## src/rtl/inst_fetch_if.sv

```systemverilog
// Fetch-unit bundle: instruction memory read port, redirect input and the
// instruction stream handed to the datapath.
// The master side is the fetch unit; the slave side is memory plus datapath.
interface inst_fetch_if #(
    parameter int DEPTH = 4
) ();
    localparam int CW = $clog2(DEPTH) + 1;

    // Instruction memory read port
    logic          mem_req;
    logic [31:0]   mem_addr;
    logic          mem_ack;
    logic [31:0]   mem_rdata;

    // Control-flow change from the datapath
    logic          redirect;
    logic [31:0]   redirect_pc;

    // Instruction stream toward datapath and controlpath
    logic          inst_valid;
    logic          inst_ready;
    logic [31:0]   inst;
    logic [31:0]   inst_pc;
    logic [5:0]    op;
    logic [5:0]    funct;
    logic [CW-1:0] count;

    modport master (
        output mem_req,
        output mem_addr,
        input  mem_ack,
        input  mem_rdata,
        input  redirect,
        input  redirect_pc,
        output inst_valid,
        input  inst_ready,
        output inst,
        output inst_pc,
        output op,
        output funct,
        output count
    );

    modport slave (
        input  mem_req,
        input  mem_addr,
        output mem_ack,
        output mem_rdata,
        output redirect,
        output redirect_pc,
        input  inst_valid,
        output inst_ready,
        input  inst,
        input  inst_pc,
        input  op,
        input  funct,
        input  count
    );
endinterface

```

## src/rtl/inst_fetch.sv

```systemverilog
// Instruction fetch unit: issues one word read at a time, buffers returned
// words with their addresses in a small FIFO, and restarts on redirect.
// Space in the FIFO is reserved when a request is issued, so a returning
// word always has a slot to land in.
module inst_fetch #(
    parameter int          DEPTH    = 4,
    parameter logic [31:0] RESET_PC = 32'h0000_0000
) (
    input  logic          clk,
    input  logic          rst,
    inst_fetch_if.master  bus
);
    localparam int AW = $clog2(DEPTH);
    localparam int CW = $clog2(DEPTH) + 1;

    // FETCH_IDLE: nothing outstanding.
    // FETCH_WAIT: one request outstanding, its data will be kept.
    // FETCH_WAIT_KILL: request outstanding but a redirect overtook it, data dropped.
    typedef enum logic [1:0] {
        FETCH_IDLE      = 2'd0,
        FETCH_WAIT      = 2'd1,
        FETCH_WAIT_KILL = 2'd2
    } fetchState_t;

    fetchState_t   state_q;
    fetchState_t   state_d;

    logic [31:0]   fetchPc_q;
    logic [31:0]   fetchPc_d;
    logic [31:0]   memAddr_q;
    logic [31:0]   memAddr_d;

    logic [CW-1:0] count_q;
    logic [CW-1:0] count_d;
    logic [AW-1:0] head_q;
    logic [AW-1:0] head_d;
    logic [AW-1:0] tail_q;
    logic [AW-1:0] tail_d;

    logic [31:0]   pcMem   [DEPTH];
    logic [31:0]   instMem [DEPTH];

    logic          issue;
    logic          push;
    logic          pop;
    logic          flush;
    logic          headValid;
    logic [31:0]   headInst;
    logic [31:0]   headPc;
    logic [31:0]   redirectTarget;

    assign flush          = bus.redirect;
    assign redirectTarget = {bus.redirect_pc[31:2], 2'b00};
    assign headValid      = (count_q != '0);
    assign pop            = headValid && bus.inst_ready && !flush;

    // Request control: decides when to issue, and whether a returning word is kept.
    always_comb begin
        state_d = state_q;
        issue   = 1'b0;
        push    = 1'b0;
        case (state_q)
            FETCH_IDLE: begin
                if (!flush && (count_q < CW'(DEPTH))) begin
                    issue   = 1'b1;
                    state_d = FETCH_WAIT;
                end
            end
            FETCH_WAIT: begin
                if (bus.mem_ack) begin
                    push    = !flush;
                    state_d = FETCH_IDLE;
                end else if (flush) begin
                    state_d = FETCH_WAIT_KILL;
                end
            end
            FETCH_WAIT_KILL: begin
                if (bus.mem_ack) begin
                    state_d = FETCH_IDLE;
                end
            end
            default: begin
                state_d = FETCH_IDLE;
            end
        endcase
    end

    // Request control state register.
    always_ff @(posedge clk or negedge rst) begin
        if (!rst) begin
            state_q <= FETCH_IDLE;
        end else begin
            state_q <= state_d;
        end
    end

    // Fetch PC moves to the redirect target, or past each word that is kept.
    always_comb begin
        fetchPc_d = fetchPc_q;
        if (flush) begin
            fetchPc_d = redirectTarget;
        end else if (push) begin
            fetchPc_d = memAddr_q + 32'd4;
        end
    end

    // Read address is captured at issue and held until the word returns.
    always_comb begin
        memAddr_d = memAddr_q;
        if (issue) begin
            memAddr_d = fetchPc_q;
        end
    end

    // Fetch PC and read address registers.
    always_ff @(posedge clk or negedge rst) begin
        if (!rst) begin
            fetchPc_q <= RESET_PC;
            memAddr_q <= 32'h0000_0000;
        end else begin
            fetchPc_q <= fetchPc_d;
            memAddr_q <= memAddr_d;
        end
    end

    // FIFO bookkeeping: a redirect empties the buffer and overrides push/pop.
    always_comb begin
        count_d = count_q;
        head_d  = head_q;
        tail_d  = tail_q;
        if (flush) begin
            count_d = '0;
            head_d  = '0;
            tail_d  = '0;
        end else begin
            if (push) begin
                tail_d = tail_q + AW'(1);
            end
            if (pop) begin
                head_d = head_q + AW'(1);
            end
            if (push && !pop) begin
                count_d = count_q + CW'(1);
            end else if (pop && !push) begin
                count_d = count_q - CW'(1);
            end
        end
    end

    // FIFO pointer and occupancy registers.
    always_ff @(posedge clk or negedge rst) begin
        if (!rst) begin
            count_q <= '0;
            head_q  <= '0;
            tail_q  <= '0;
        end else begin
            count_q <= count_d;
            head_q  <= head_d;
            tail_q  <= tail_d;
        end
    end

    // FIFO storage; contents only matter where occupancy says they are valid.
    always_ff @(posedge clk) begin
        if (push) begin
            pcMem[tail_q]   <= memAddr_q;
            instMem[tail_q] <= bus.mem_rdata;
        end
    end

    // Head of the buffer, forced to zero while empty.
    always_comb begin
        headInst = 32'h0000_0000;
        headPc   = 32'h0000_0000;
        if (headValid) begin
            headInst = instMem[head_q];
            headPc   = pcMem[head_q];
        end
    end

    assign bus.mem_req    = (state_q != FETCH_IDLE);
    assign bus.mem_addr   = memAddr_q;
    assign bus.inst_valid = headValid;
    assign bus.inst       = headInst;
    assign bus.inst_pc    = headPc;
    assign bus.op         = headInst[31:26];
    assign bus.funct      = headInst[5:0];
    assign bus.count      = count_q;

endmodule

```

## src/flat_wrapper.sv

```systemverilog
// flat-port wrapper written by rule: the top's interface ports become plain ports
module inst_fetch_flat 
#(
    parameter int          DEPTH    = 4,
    parameter logic [31:0] RESET_PC = 32'h0000_0000
)
  (clk, rst, bus_mem_req, bus_mem_addr, bus_mem_ack, bus_mem_rdata, bus_redirect, bus_redirect_pc, bus_inst_valid, bus_inst_ready, bus_inst, bus_inst_pc, bus_op, bus_funct, bus_count);
  inst_fetch_if #(.DEPTH(DEPTH)) bus_i ();
  input  logic clk;
  input  logic rst;
  output wire logic [$bits(bus_i.mem_req)-1:0] bus_mem_req;
  output wire logic [$bits(bus_i.mem_addr)-1:0] bus_mem_addr;
  input wire logic [$bits(bus_i.mem_ack)-1:0] bus_mem_ack;
  input wire logic [$bits(bus_i.mem_rdata)-1:0] bus_mem_rdata;
  input wire logic [$bits(bus_i.redirect)-1:0] bus_redirect;
  input wire logic [$bits(bus_i.redirect_pc)-1:0] bus_redirect_pc;
  output wire logic [$bits(bus_i.inst_valid)-1:0] bus_inst_valid;
  input wire logic [$bits(bus_i.inst_ready)-1:0] bus_inst_ready;
  output wire logic [$bits(bus_i.inst)-1:0] bus_inst;
  output wire logic [$bits(bus_i.inst_pc)-1:0] bus_inst_pc;
  output wire logic [$bits(bus_i.op)-1:0] bus_op;
  output wire logic [$bits(bus_i.funct)-1:0] bus_funct;
  output wire logic [$bits(bus_i.count)-1:0] bus_count;
  assign bus_mem_req = bus_i.mem_req;
  assign bus_mem_addr = bus_i.mem_addr;
  assign bus_i.mem_ack = bus_mem_ack;
  assign bus_i.mem_rdata = bus_mem_rdata;
  assign bus_i.redirect = bus_redirect;
  assign bus_i.redirect_pc = bus_redirect_pc;
  assign bus_inst_valid = bus_i.inst_valid;
  assign bus_i.inst_ready = bus_inst_ready;
  assign bus_inst = bus_i.inst;
  assign bus_inst_pc = bus_i.inst_pc;
  assign bus_op = bus_i.op;
  assign bus_funct = bus_i.funct;
  assign bus_count = bus_i.count;
  inst_fetch #(.DEPTH(DEPTH), .RESET_PC(RESET_PC)) u_core (.clk(clk), .rst(rst), .bus(bus_i));
endmodule
```

## config.mk

```make
export PLATFORM = ihp-sg13g2
export DESIGN_NAME = inst_fetch_flat
export DESIGN_NICKNAME = d
export VERILOG_FILES = /design/src/rtl/inst_fetch_if.sv /design/src/rtl/inst_fetch.sv /design/src/flat_wrapper.sv
export SDC_FILE = /design/constraint.sdc
export NUM_CORES = 1
export LEC_CHECK = 0
export BUFFER_PORTS_ARGS = -buffer_cell sg13g2_buf_2
export CAP_MARGIN = 5
export CORE_MARGIN = 22
export CORE_UTILIZATION = 58
export CTS_CLUSTER_DIAMETER = 120
export CTS_CLUSTER_SIZE = 8
export DETAILED_ROUTE_END_ITERATION = 10
export GPL_ROUTABILITY_DRIVEN = 0
export PLACE_DENSITY = 0.82
export RECOVER_POWER = 50
export SETUP_SLACK_MARGIN = 0.3
export SYNTH_ARGS = -nofsm -noshare
export SYNTH_HDL_FRONTEND = slang
export SYNTH_SLANG_ARGS = --single-unit
```

## constraint.sdc

```tcl
create_clock -name clk -period 1.6 [get_ports clk]
set_input_delay 0.08 -clock clk [delete_from_list [all_inputs] [get_ports clk]]
set_output_delay 0.08 -clock clk [all_outputs]
set_load 0.1 [all_outputs]
```

### Word-level counts from Yosys, hierarchy flattened

Memories as Yosys holds them, arrays and structs flattened.
Index checks and enable logic that the tools add are counted.

| word-level totals | value |
|---|---|
| RAM bits | 256 |
| input port bits | 69 |
| bits in registers | 73 |
| memories kept | 2 |

Memories:

| name | words | bits a word | rd ports | clocked after memory_dff | wr ports | line | RTL |
|---|---|---|---|---|---|---|---|
| u_core.instMem | 4 | 32 | 1 | 0 | 1 | inst_fetch.sv:41 | `logic [31:0] instMem [DEPTH];` |
| u_core.pcMem | 4 | 32 | 1 | 0 | 1 | inst_fetch.sv:40 | `logic [31:0] pcMem [DEPTH];` |

| cells by class | value |
|---|---|
| order comparisons | 1 |
| equal/unequal tests | 5 |
| $add $sub $neg | 5 |
| muxes and demuxes | 22 |
| reduce and logical (&&, ||, !) cells | 15 |

Operator list:

| operator | number |
|---|---|
| 2-to-1 mux 32 bit | 4 |
| adder 32 x 3 -> 32 bit (second input constant) | 1 |
| 2-to-1 mux 2 bit | 8 |
| 2-to-1 mux 3 bit | 3 |
| 2-to-1 mux 1 bit | 6 |
| one-hot mux 2 bit (3 select lines) | 1 |
| nonzero test 2 bit | 3 |
| nonzero test 3 bit | 2 |
| logical AND 1 bit | 5 |
| adder 2 x 1 -> 2 bit (second input constant) | 2 |
| adder 3 x 1 -> 3 bit (second input constant) | 1 |
| zero test 1 bit | 3 |
| less-than comparator 3 bit (second input constant) | 1 |
| inequality test 3 bit (second input constant) | 1 |
| AND reduction 3 bit | 1 |
| subtractor 3 x 1 -> 3 bit (second input constant) | 1 |
| equality test 2 x 1 -> 1 bit (second input constant) | 1 |
| equality test 2 bit (second input constant) | 1 |
| zero test 2 bit | 1 |
| inequality test 2 x 1 -> 1 bit (second input constant) | 1 |
| inequality test 2 bit (second input constant) | 1 |

### Logic depth before layout (Yosys ltp)

Gate-level depths: netlist of the first run.

| logic depth | value |
|---|---|
| word-level depth | 8 |
| depth in mapped cells | 9 |
| depth with buffers taken out | 5 |

### Least setup slack after synthesis of the first run

Ideal clock, no wire load.

| timing | value |
|---|---|
| kind | register to output |
| start | register u_core.count_q[1] (netlist: u_core.bus.count[1]) |
| end | output bus_inst[3] |
| setup slack | -0.438 ns |
| buffers on the path | 5 |
| required time | 1.520 ns |
| cell stages (with the launch flop) | 8 |
| arrival | 1.958 ns |
| path through | dfrbpq_1 buf_1 or3_1 buf_1 buf_1 buf_1 and2_1 buf_1 |

| on the way | value |
|---|---|
| longest elaborated chain between the ends | 2 |

Ends and longest elaborated chain:

| element | line | RTL |
|---|---|---|
| start, declared | inst_fetch.sv:33 | `logic [CW-1:0] count_q;` |
| start signal, assigned | inst_fetch.sv:157 | `count_q <= count_d;` |
| nonzero test 3 bit | inst_fetch.sv:54 | `assign headValid = (count_q != '0);` |
| 2-to-1 mux 32 bit | inst_fetch.sv:175 | `if (headValid) begin` |
| end, declared | flat_wrapper.sv:19 | `output wire logic [$bits(bus_i.inst)-1:0] bus_inst;` |

Every way passes these cells.

### Final worst setup path of the first run

| timing | value |
|---|---|
| start | register u_core.state_q[0] |
| end | memory u_core.pcMem[2][30] |

| on the way | value |
|---|---|
| longest elaborated chain between the ends | 4 |

Ends and longest elaborated chain:

| element | line | RTL |
|---|---|---|
| start, declared | inst_fetch.sv:25 | `fetchState_t state_q;` |
| start signal, assigned | inst_fetch.sv:93 | `state_q <= state_d;` |
| equality test 2 x 1 -> 1 bit | inst_fetch.sv:62 | `case (state_q)` |
| 2-to-1 mux 1 bit | inst_fetch.sv:62 |  |
| 2-to-1 mux 1 bit | inst_fetch.sv:165 | `if (push) begin` |
| 2-to-1 mux 1 bit (implied by the code) | inst_fetch.sv:166 | `pcMem[tail_q] <= memAddr_q;` |
| end, declared | inst_fetch.sv:40 |  |

Every way passes these cells.

==> results of run 1 <==
[tightest hold or removal path, cell delays in order]
cell and delay (ns):
buf_2 0.06, mux2_1 0.10, a21o_1 0.06
[metal layers]
metal / global-route usage [%] / vias to the layer above / wire (µm) / share of wire [%]
Metal1: - / 5347 / - / -
Metal2: 28.6 / 5278 / 34800 / 57
Metal3: 14.9 / 441 / 23600 / 38
Metal4: 0.100 / 6 / 2980 / 4.8
Metal5: 0 / - / 38 / 0.062
[synth_stat cells, types with 2 or more instances]
| master | n |
|---|---|
| buf_1 | 65 |
| nor2b_1 | 23 |
| xor2_1 | 17 |
| nor2_1 | 17 |
| dfrbpq_1 | 329 |
| buf_4 | 15 |
| nand4_1 | 9 |
| buf_2 | 30 |
| nand2b_1 | 4 |
| o21ai_1 | 40 |
| buf_16 | 4 |
| and2_1 | 69 |
| nand3_1 | 13 |
| a21o_1 | 3 |
| a22oi_1 | 21 |
| nand2_1 | 28 |
| nor3_1 | 12 |
| a21oi_1 | 11 |
| mux2_1 | 284 |
| mux2_2 | 5 |
| nor4_1 | 4 |
| xnor2_1 | 14 |
| inv_1 | 8 |
| mux4_1 | 64 |
| or2_1 | 2 |
| buf_8 | 9 |
[state kept, by name, summed over array words and instances, names as in the netlist]
| signal | cells |
|---|---|
| u_core.bus.count | 3 |
| u_core.bus.mem_addr | 32 |
| u_core.fetchPc_q | 32 |
| u_core.head_q | 2 |
| u_core.instMem | 128 |
| u_core.pcMem | 128 |
| u_core.state_q | 2 |
| u_core.tail_q | 2 |
[where the power goes]
part	internal, µW	switching, µW	total [µW]
Combinational	2420	2710	5130
Clock	4840	2450	7280
Sequential	13100	625	13700
[metrics by stage]
step | cell area, µm² | util (%) | power, µW
final | 39100 | 81.2 | 26200
after global routing | 39100 | 81.2 | 26800
after CTS | 38400 | 79.6 | 25900
after detailed placement | 33500 | 69.6 | 18400
after global placement | 33500 | 69.6 | 18200
after floorplan | 30600 | - | 17300
[worst paths after layout]
kind	from	to	slack [ns]	depth (start not counted)
max in group asynchronous	rst	u_core.bus.count[1]$_DFFE_PN0P_	0.61	4
setup reg to reg	u_core.state_q[0]$_DFFE_PN0P_	u_core.pcMem[2][30]$_DFFE_PP_	0.12	8
min in group asynchronous	rst	u_core.bus.mem_addr[27]$_DFFE_PN0P_	0.42	2
hold reg to reg	u_core.fetchPc_q[30]$_DFFE_PN0P_	u_core.bus.mem_addr[30]$_DFFE_PN0P_	0.29	2
hold / removal	bus_redirect_pc[31]	u_core.fetchPc_q[31]$_DFFE_PN0P_	0.04	3
setup / recovery	u_core.state_q[0]$_DFFE_PN0P_	u_core.pcMem[2][30]$_DFFE_PP_	0.12	8
[logic make-up (layout without fill, tap and decap cells)]
logic type	Yosys count	count (layout)	synth area share [%]
other cells	1	256	0.0258
buf+inv	131	530	4.98
mux	353	353	27.4
flops	329	329	57.4
simple gates	187	187	5.96
compound gates	76	76	2.65
xor+xnor	31	31	1.60
[layout make-up]
cell class / instances / area (µm²)
clock buffer: 58 / 2430
multi-input combinational: 647 / 10700
fill: 1424 / 9050
inverter: 8 / 43.5
timing repair buffer: 463 / 7880
tie: 256 / 1860
sequential: 329 / 16200
clock inverter: 1 / 5.44
[timing repair]
item	in CTS	in global routing
gates resized for setup	178	88
pin swaps	9	31
hold buffers	63	0
setup buffers	29	35
endpoints found under the setup margin	322	319
hold endpoints to repair	160	0
gates cloned	0	0
==> flow_summary_export.csv, run 1 <==
group,metric,value,unit
status,outcome,"completed",
pwr,p_leak,1.03,µW
die,coreArea,48200,µm²
route,vias,11100,
sta,fin_crit,1.48,ns
synth,syn_area,28100,µm²
clocking,path_clk_slew,0.03,ns
placement,dp.cells,1576,
worst_setup_path,crit_type,"flip-flop to flip-flop",
route,ant_nets,0,
route,drcViolationCount,0,
sta,rsz0062_at_grt,"true",
grt,grt_first_pass_wirelength,85000,µm
flow_run,drv_cap,0,
sta,drv_fanout,0,
die,dieArea,69700,µm²
synth,yosysSeqAreaShare,57.4,%
finish,layout.nets,1825,
clocking,clockBufferDepth,3,
worst_setup_path,crit_path_frequent_cell,"buf_1",
die,taps,0,
sta,whs,0.0418,ns
grt,grt_usage,10.5,%
worst_setup_path,path_cells,"nand3b_1, nand2b_1, buf_4, nor3_1, buf_1, buf_2, buf_1, mux2_1",
synth,synth.distinct_cells,34,
sta,slew_violations,0,
die,rows,58,
hold_path,hp-class,"primary input to flip-flop",
clocking,cts_tree,"done",
worst_setup_path,critical_path_arrival,1.68,ns
grt,grt_max_degree,9,
synth,synth_cells,1108,
sta,relSlewSlack,81.3,%
worst_setup_path,worstSetupStartpointType,"flip-flop",
worst_setup_path,crit_family,"simple AND/OR/NAND/NOR gates",
synth,synth_warnings,1,
sta,fin_ws,0.117,ns
sta,post-route-period-util,92.7,%
die,start_util,58.3,%
route,drt-pass1-iter-count,5,
sta,hold_viol,0,
route,drtIter0Drc,713,
synth,ys.flop_type,"dfrbpq_1",
grt,grt_overflow,0,
finish,final_cells,1762,
finish,area.growth.synth_to_final,39.4,%
sta,setup_tns,0,ns
pwr,powerDensity,668,nW/µm²
clocking,numCtsBuffers,51,
synth,synth_top_area_share,57.4,%
synth,synth_top_area_cell,"dfrbpq_1",
synth,syn_area_per_cell,25.3,µm²
synth,synthTopCellsByArea,"dfrbpq_1, mux2_1, mux4_1, and2_1, buf_1",
grt,antenna_found_initial,0,
finish,final_common_cell,"dfrbpq_1",
grt,grt_pass1_vias,11000,
worst_setup_path,worstPathRequired,1.79,ns
worst_setup_path,cp.buffers_inverters,4,
finish,drive_above_1_share,24.1,%
clocking,cts_root_buf,"buf_8",
clocking,insertion_delay,0.32,ns
route,wirelength,61400,µm
die,die_h,264,µm
placement,pre_cts_ws,0.136,ns
clocking,clkSinkCount,329,
die,ios,182,
placement,hpwlAfterDp,40300,µm
worst_setup_path,end_kind,"flip-flop",
sta,max_slew.worst_pin.slew,0.469,ns
clocking,htree_levels,3,
route,drt-wirelength-per-cell,34.8,µm
sta,clock.fmax,674,MHz
sta,setup_viol,0,
finish,diodes,0,
route,via_per_inst,6.28,
finish,final_cell_mix,"dfrbpq_1, mux2_1, tiehi, buf_1, buf_16",
worst_setup_path,slowest_delay,0.25,ns
placement,io_buffers,179,
sta,fin_skew,0.00991,ns
worst_setup_path,cp_max_fo,7,
worst_setup_path,worst_path_max_delay_cell,"dfrbpq_1",
die,die_x,264,µm
synth,ys_ff_latch,329,
pwr,vdd_drop_max,8.07,mV
(Power assumes the default switching activity.)
==> run 2: changes to the inputs <==
CORE_MARGIN = 25   (was 22)
HOLD_SLACK_MARGIN = 0.08   (was not set)
==> flow_summary_export.csv, run 2 (synthesized netlist as in run 1, its figures left out) <==
group,metric,value,unit
status,outcome,"completed",
finish,num-fill-cells,1067,
die,die_h,270,µm
finish,layout.nets,1870,
clocking,cts_tree,"done",
placement,dpl_cell_area,33900,µm²
grt,grt_first_pass_wirelength,94200,µm
flow_run,drv_cap,0,
finish,fin_area,41800,µm²
route,via_per_inst,6.51,
hold_path,hp-class,"primary input to flip-flop",
worst_setup_path,end_kind,"flip-flop",
finish,diodes,0,
worst_setup_path,critical_path_arrival,1.71,ns
clocking,numCtsBuffers,51,
die,rows,57,
placement,pre_cts_ws,0.0174,ns
die,taps,0,
route,drcViolationCount,0,
grt,grt_pass1_vias,11700,
finish,register_area,16200,µm²
sta,fin_crit,1.53,ns
finish,area.growth.synth_to_final,48.9,%
sta,max_slew.worst_pin.slew,0.502,ns
clocking,path_clk_slew,0.03,ns
clocking,htree_levels,3,
sta,rsz0062_at_grt,"true",
die,dieArea,72900,µm²
route,ant_nets,0,
pwr,p_leak,0.909,µW
finish,drive_above_1_share,25.1,%
pwr,vdd_drop_max,7.19,mV
clocking,cts_root_buf,"buf_8",
worst_setup_path,worstPathRequired,1.78,ns
sta,setup_viol,0,
route,drt-wirelength-per-cell,39.7,µm
grt,grt_overflow,0,
finish,fin_util,88.4,%
route,top_layer_used,"Metal5",
die,start_util,59.4,%
finish,final_common_cell,"dfrbpq_1",
sta,clock.fmax,654,MHz
worst_setup_path,crit_type,"flip-flop to flip-flop",
worst_setup_path,worstSetupStartpointType,"flip-flop",
clocking,clkSinkCount,329,
finish,final_cell_mix,"dfrbpq_1, mux2_1, tiehi, buf_16, buf_1",
clocking,clockBufferDepth,3,
sta,hold_viol,0,
die,coreArea,47300,µm²
sta,fin_ws,0.0705,ns
die,die_x,270,µm
sta,post-route-period-util,95.6,%
grt,grt_max_degree,9,
route,vias,11800,
die,ios,182,
sta,fin_skew,0.00854,ns
grt,antenna_found_initial,0,
pwr,powerDensity,639,nW/µm²
route,drt-metal2-wl,41600,µm
clocking,insertion_delay,0.33,ns
placement,io_buffers,179,
route,drt-pass1-iter-count,4,
route,drtIter0Drc,971,
sta,slew_violations,0,
route,wl_metal4,4070,µm
placement,hpwlAfterDp,40200,µm
sta,relSlewSlack,80.0,%
route,wirelength,71800,µm
route,wl_metal3,26100,µm
grt,grt_usage,11.2,%
worst_setup_path,cp_max_fo,5,
sta,drv_fanout,0,
finish,multi_input_area,10800,µm²
finish,reg_top3,"u_core.instMem: 128 flops, u_core.pcMem: 128 flops",
==> run 2: changes by cell type in the layout (fill, tap and decap cells not counted), sizes merged <==
cell         delta
buf            +43
dlygate4sd3     +2
==> run 2: final timing paths <==
check / from / end / slack, ns / cells past startpoint
max: u_core.bus.mem_addr[3]$_DFFE_PN0P_ / u_core.fetchPc_q[30]$_DFFE_PN0P_ / 0.07 / 6
min: bus_mem_ack / u_core.fetchPc_q[1]$_DFFE_PN0P_ / 0.15 / 4
max reg2reg: u_core.bus.mem_addr[3]$_DFFE_PN0P_ / u_core.fetchPc_q[30]$_DFFE_PN0P_ / 0.07 / 6
min reg2reg: u_core.fetchPc_q[17]$_DFFE_PN0P_ / u_core.bus.mem_addr[17]$_DFFE_PN0P_ / 0.29 / 2
max in group asynchronous: rst / u_core.state_q[0]$_DFFE_PN0P_ / 0.65 / 4
min in group asynchronous: rst / u_core.fetchPc_q[29]$_DFFE_PN0P_ / 0.36 / 2
==> run 2: metal layers <==
layer   vias to the layer above  GRT usage, %
Metal1                     5419             -
Metal2                     5845          30.9
Metal3                      490          15.3
Metal4                        4         0.407
Metal5                        -             0
==> run 2: area by class of cell <==
cell class | count | share of cell area, %
multi-input combinational | 647 | 25.7
timing repair buffer | 508 | 25.2
clock inverter | 1 | 0.0130
clock buffer | 58 | 5.82
inverter | 8 | 0.109
tie | 256 | 4.44
sequential | 329 | 38.7
==> run 2: timing repair <==
action,in CTS,in global routing
setup buffers,62,40
hold buffers,65,0
setup endpoints to repair,348,355
pin swaps,29,51
gates resized for setup,228,124
endpoints found under the hold margin,162,0
==> run 2: through the flow <==
stage / hold WS [ns] / TNS [ns] / std cells / power, µW
after global routing: 0.121 / -0.00693 / 1807 / 27300
after global placement: 0.226 / 0 / 1581 / 18300
after floorplan: 0.136 / 0 / 1363 / 17300
final: 0.154 / 0 / 1807 / 26700
after detailed placement: 0.230 / 0 / 1581 / 18400
after CTS: 0.107 / 0 / 1767 / 26100
==> run 2: power by group <==
part,switching (µW),total (µW),internal (µW)
Sequential,676,13800,13100
Combinational,2890,5500,2620
Clock,2560,7390,4840
Total,6120,26700,20600
==> run 2: worst max-delay path, stage by stage, from the launching register on <==
cell and delay [ns]:
dfrbpq_2 0.19, nand4_1 0.13, buf_1 0.23, nor4_2 0.30, nand3_1 0.23, xnor2_1 0.18
o21ai_1 0.12
==> run 3: changes to the inputs <==
CORE_UTILIZATION = 59   (was 58)
CTS_BUF_LIST = sg13g2_buf_4 sg13g2_buf_8   (was not set)
PLACE_DENSITY = 0.83   (was 0.82)
==> flow_summary_export.csv, run 3 (synthesized netlist as in run 1, its figures left out) <==
group,metric,value,unit
clocking,cts_tree,"done",
die,coreArea,46800,µm²
finish,final_common_cell,"dfrbpq_1",
sta,fin_crit,1.45,ns
die,taps,0,
finish,final_cell_mix,"dfrbpq_1, mux2_1, tiehi, buf_1, buf_8",
worst_setup_path,r2r-start,"u_core.bus.mem_addr[2]$_DFFE_PN0P_",
pwr,power.total,23900,µW
sta,fin_skew,0.0196,ns
grt,grt_max_degree,9,
clocking,insertion_delay,0.31,ns
finish,area.growth.synth_to_final,41.0,%
placement,hpwlAfterDp,39800,µm
placement,pre_cts_ws,-0.0328,ns
pwr,p_leak,0.935,µW
die,rows,57,
clocking,cts_root_buf,"buf_8",
finish,final_cells,1803,
clocking,clkSinkCount,329,
sta,fin_ws,0.153,ns
finish,reg_top3,"u_core.instMem: 128 flops, u_core.pcMem: 128 flops",
route,drt-pass1-iter-count,5,
sta,drv_fanout,0,
hold_path,hp-class,"primary input to flip-flop",
die,start_util,59.9,%
route,drtIter0Drc,804,
grt,grt_overflow,0,
worst_setup_path,cp_max_fo,7,
worst_setup_path,r2r-end,"u_core.fetchPc_q[16]$_DFFE_PN0P_",
route,drcViolationCount,0,
sta,slew_violations,0,
finish,layout.nets,1866,
die,dieArea,71900,µm²
sta,setup_viol,0,
die,die_x,268,µm
sta,rsz0062_at_grt,"true",
worst_setup_path,worstSetupStartpointType,"flip-flop",
worst_setup_path,reg2reg_slack,0.15,ns
hold_path,hold-path-cell-count,3,
clocking,numCtsBuffers,51,
finish,fin_util,84.5,%
route,drt-wirelength-per-cell,37.3,µm
worst_setup_path,worstPathRequired,1.77,ns
placement,dpl_cell_area,33200,µm²
placement,io_buffers,179,
finish,drive_above_1_share,23.8,%
worst_setup_path,critical_path_arrival,1.61,ns
route,wirelength,67300,µm
grt,grt_pass1_vias,11300,
clocking,htree_levels,3,
die,die_h,268,µm
sta,relSlewSlack,81.0,%
clocking,path_clk_slew,0.04,ns
route,via_per_inst,6.35,
hold_path,hold_start,"bus_redirect",
finish,diodes,0,
worst_setup_path,reg2reg_depth,7,
placement,dp.cells,1575,
route,vias,11400,
grt,grt_usage,10.0,%
hold_path,whs_endpoint,"u_core.head_q[1]$_DFFE_PN0P_",
sta,clock.fmax,691,MHz
grt,grt_first_pass_wirelength,84600,µm
finish,fin_area,39600,µm²
sta,hold_viol,0,
grt,antenna_found_initial,0,
pwr,vdd_drop_max,11.0,mV
worst_setup_path,crit_type,"flip-flop to flip-flop",
sta,max_slew.worst_pin.slew,0.476,ns
die,ios,182,
flow_run,drv_cap,0,
sta,post-route-period-util,90.4,%
worst_setup_path,end_kind,"flip-flop",
route,ant_nets,0,
pwr,powerDensity,603,nW/µm²
clocking,clockBufferDepth,3,
status,outcome,"completed",
==> run 3: how the worst max path moves through the flow <==
| stage | from | to | cells past startpoint |
|---|---|---|---|
| after floorplan | u_core.bus.mem_addr[20]$_DFFE_PN0P_ | u_core.fetchPc_q[25]$_DFFE_PN0P_ | 6 |
| after global placement | u_core.state_q[1]$_DFFE_PN0P_ | u_core.instMem[0][28]$_DFFE_PP_ | 6 |
| after detailed placement | u_core.state_q[1]$_DFFE_PN0P_ | u_core.instMem[0][27]$_DFFE_PP_ | 6 |
| after CTS | u_core.head_q[0]$_DFFE_PN0P_ | bus_inst_pc[25] | 5 |
| after global routing | u_core.bus.mem_addr[2]$_DFFE_PN0P_ | u_core.fetchPc_q[26]$_DFFE_PN0P_ | 7 |
| final | u_core.bus.mem_addr[2]$_DFFE_PN0P_ | u_core.fetchPc_q[16]$_DFFE_PN0P_ | 7 |
==> run 3: per-layer routing <==
layer	up-vias	wire (µm)	share of wire [%]	track usage, %
Metal1	5413	-	-	-
Metal2	5566	37400	56	25.7
Metal3	460	25900	39	15.1
Metal4	2	4000	5.9	0.351
Metal5	-	7	0.010	0
==> run 3: area by class of cell <==
type,count,area (µm²)
clock buffers,57,1340
clock inverters,2,23.6
fillers,1271,7240
inverters,8,43.5
multi-input cells,647,10800
flip-flops and latches,329,16200
tie cells,256,1860
repair buffers,504,9390
==> run 3: metrics by stage <==
step / setup TNS (ns) / hold slack, ns
final: 0 / 0.197
after global routing: 0 / 0.179
after CTS: 0 / 0.133
after detailed placement: -0.197 / 0.231
after global placement: 0 / 0.225
after floorplan: 0 / 0.136
==> run 3: worst max-delay path, stage by stage, from the launching register on <==
cell      delay, ns
dfrbpq_2       0.22
nand4_1        0.11
buf_1          0.18
buf_1          0.12
nor4_2         0.22
nand3_1        0.20
xor2_1         0.15
o21ai_1        0.10
==> run 3: power by group <==
part / internal (µW) / total [µW] / switching [µW]
Clock: 2640 / 4810 / 2170
Combinational: 2500 / 5250 / 2750
Sequential: 13100 / 13800 / 699
Total: 18200 / 23900 / 5630
==> run 3: what timing repair did <==
action / CTS / global route
hold buffers: 64 / 0
resized for setup: 160 / 189
setup buffers: 25 / 80
hold endpoints to repair: 161 / 0
endpoints found under the setup margin: 352 / 346
pin swaps: 19 / 40
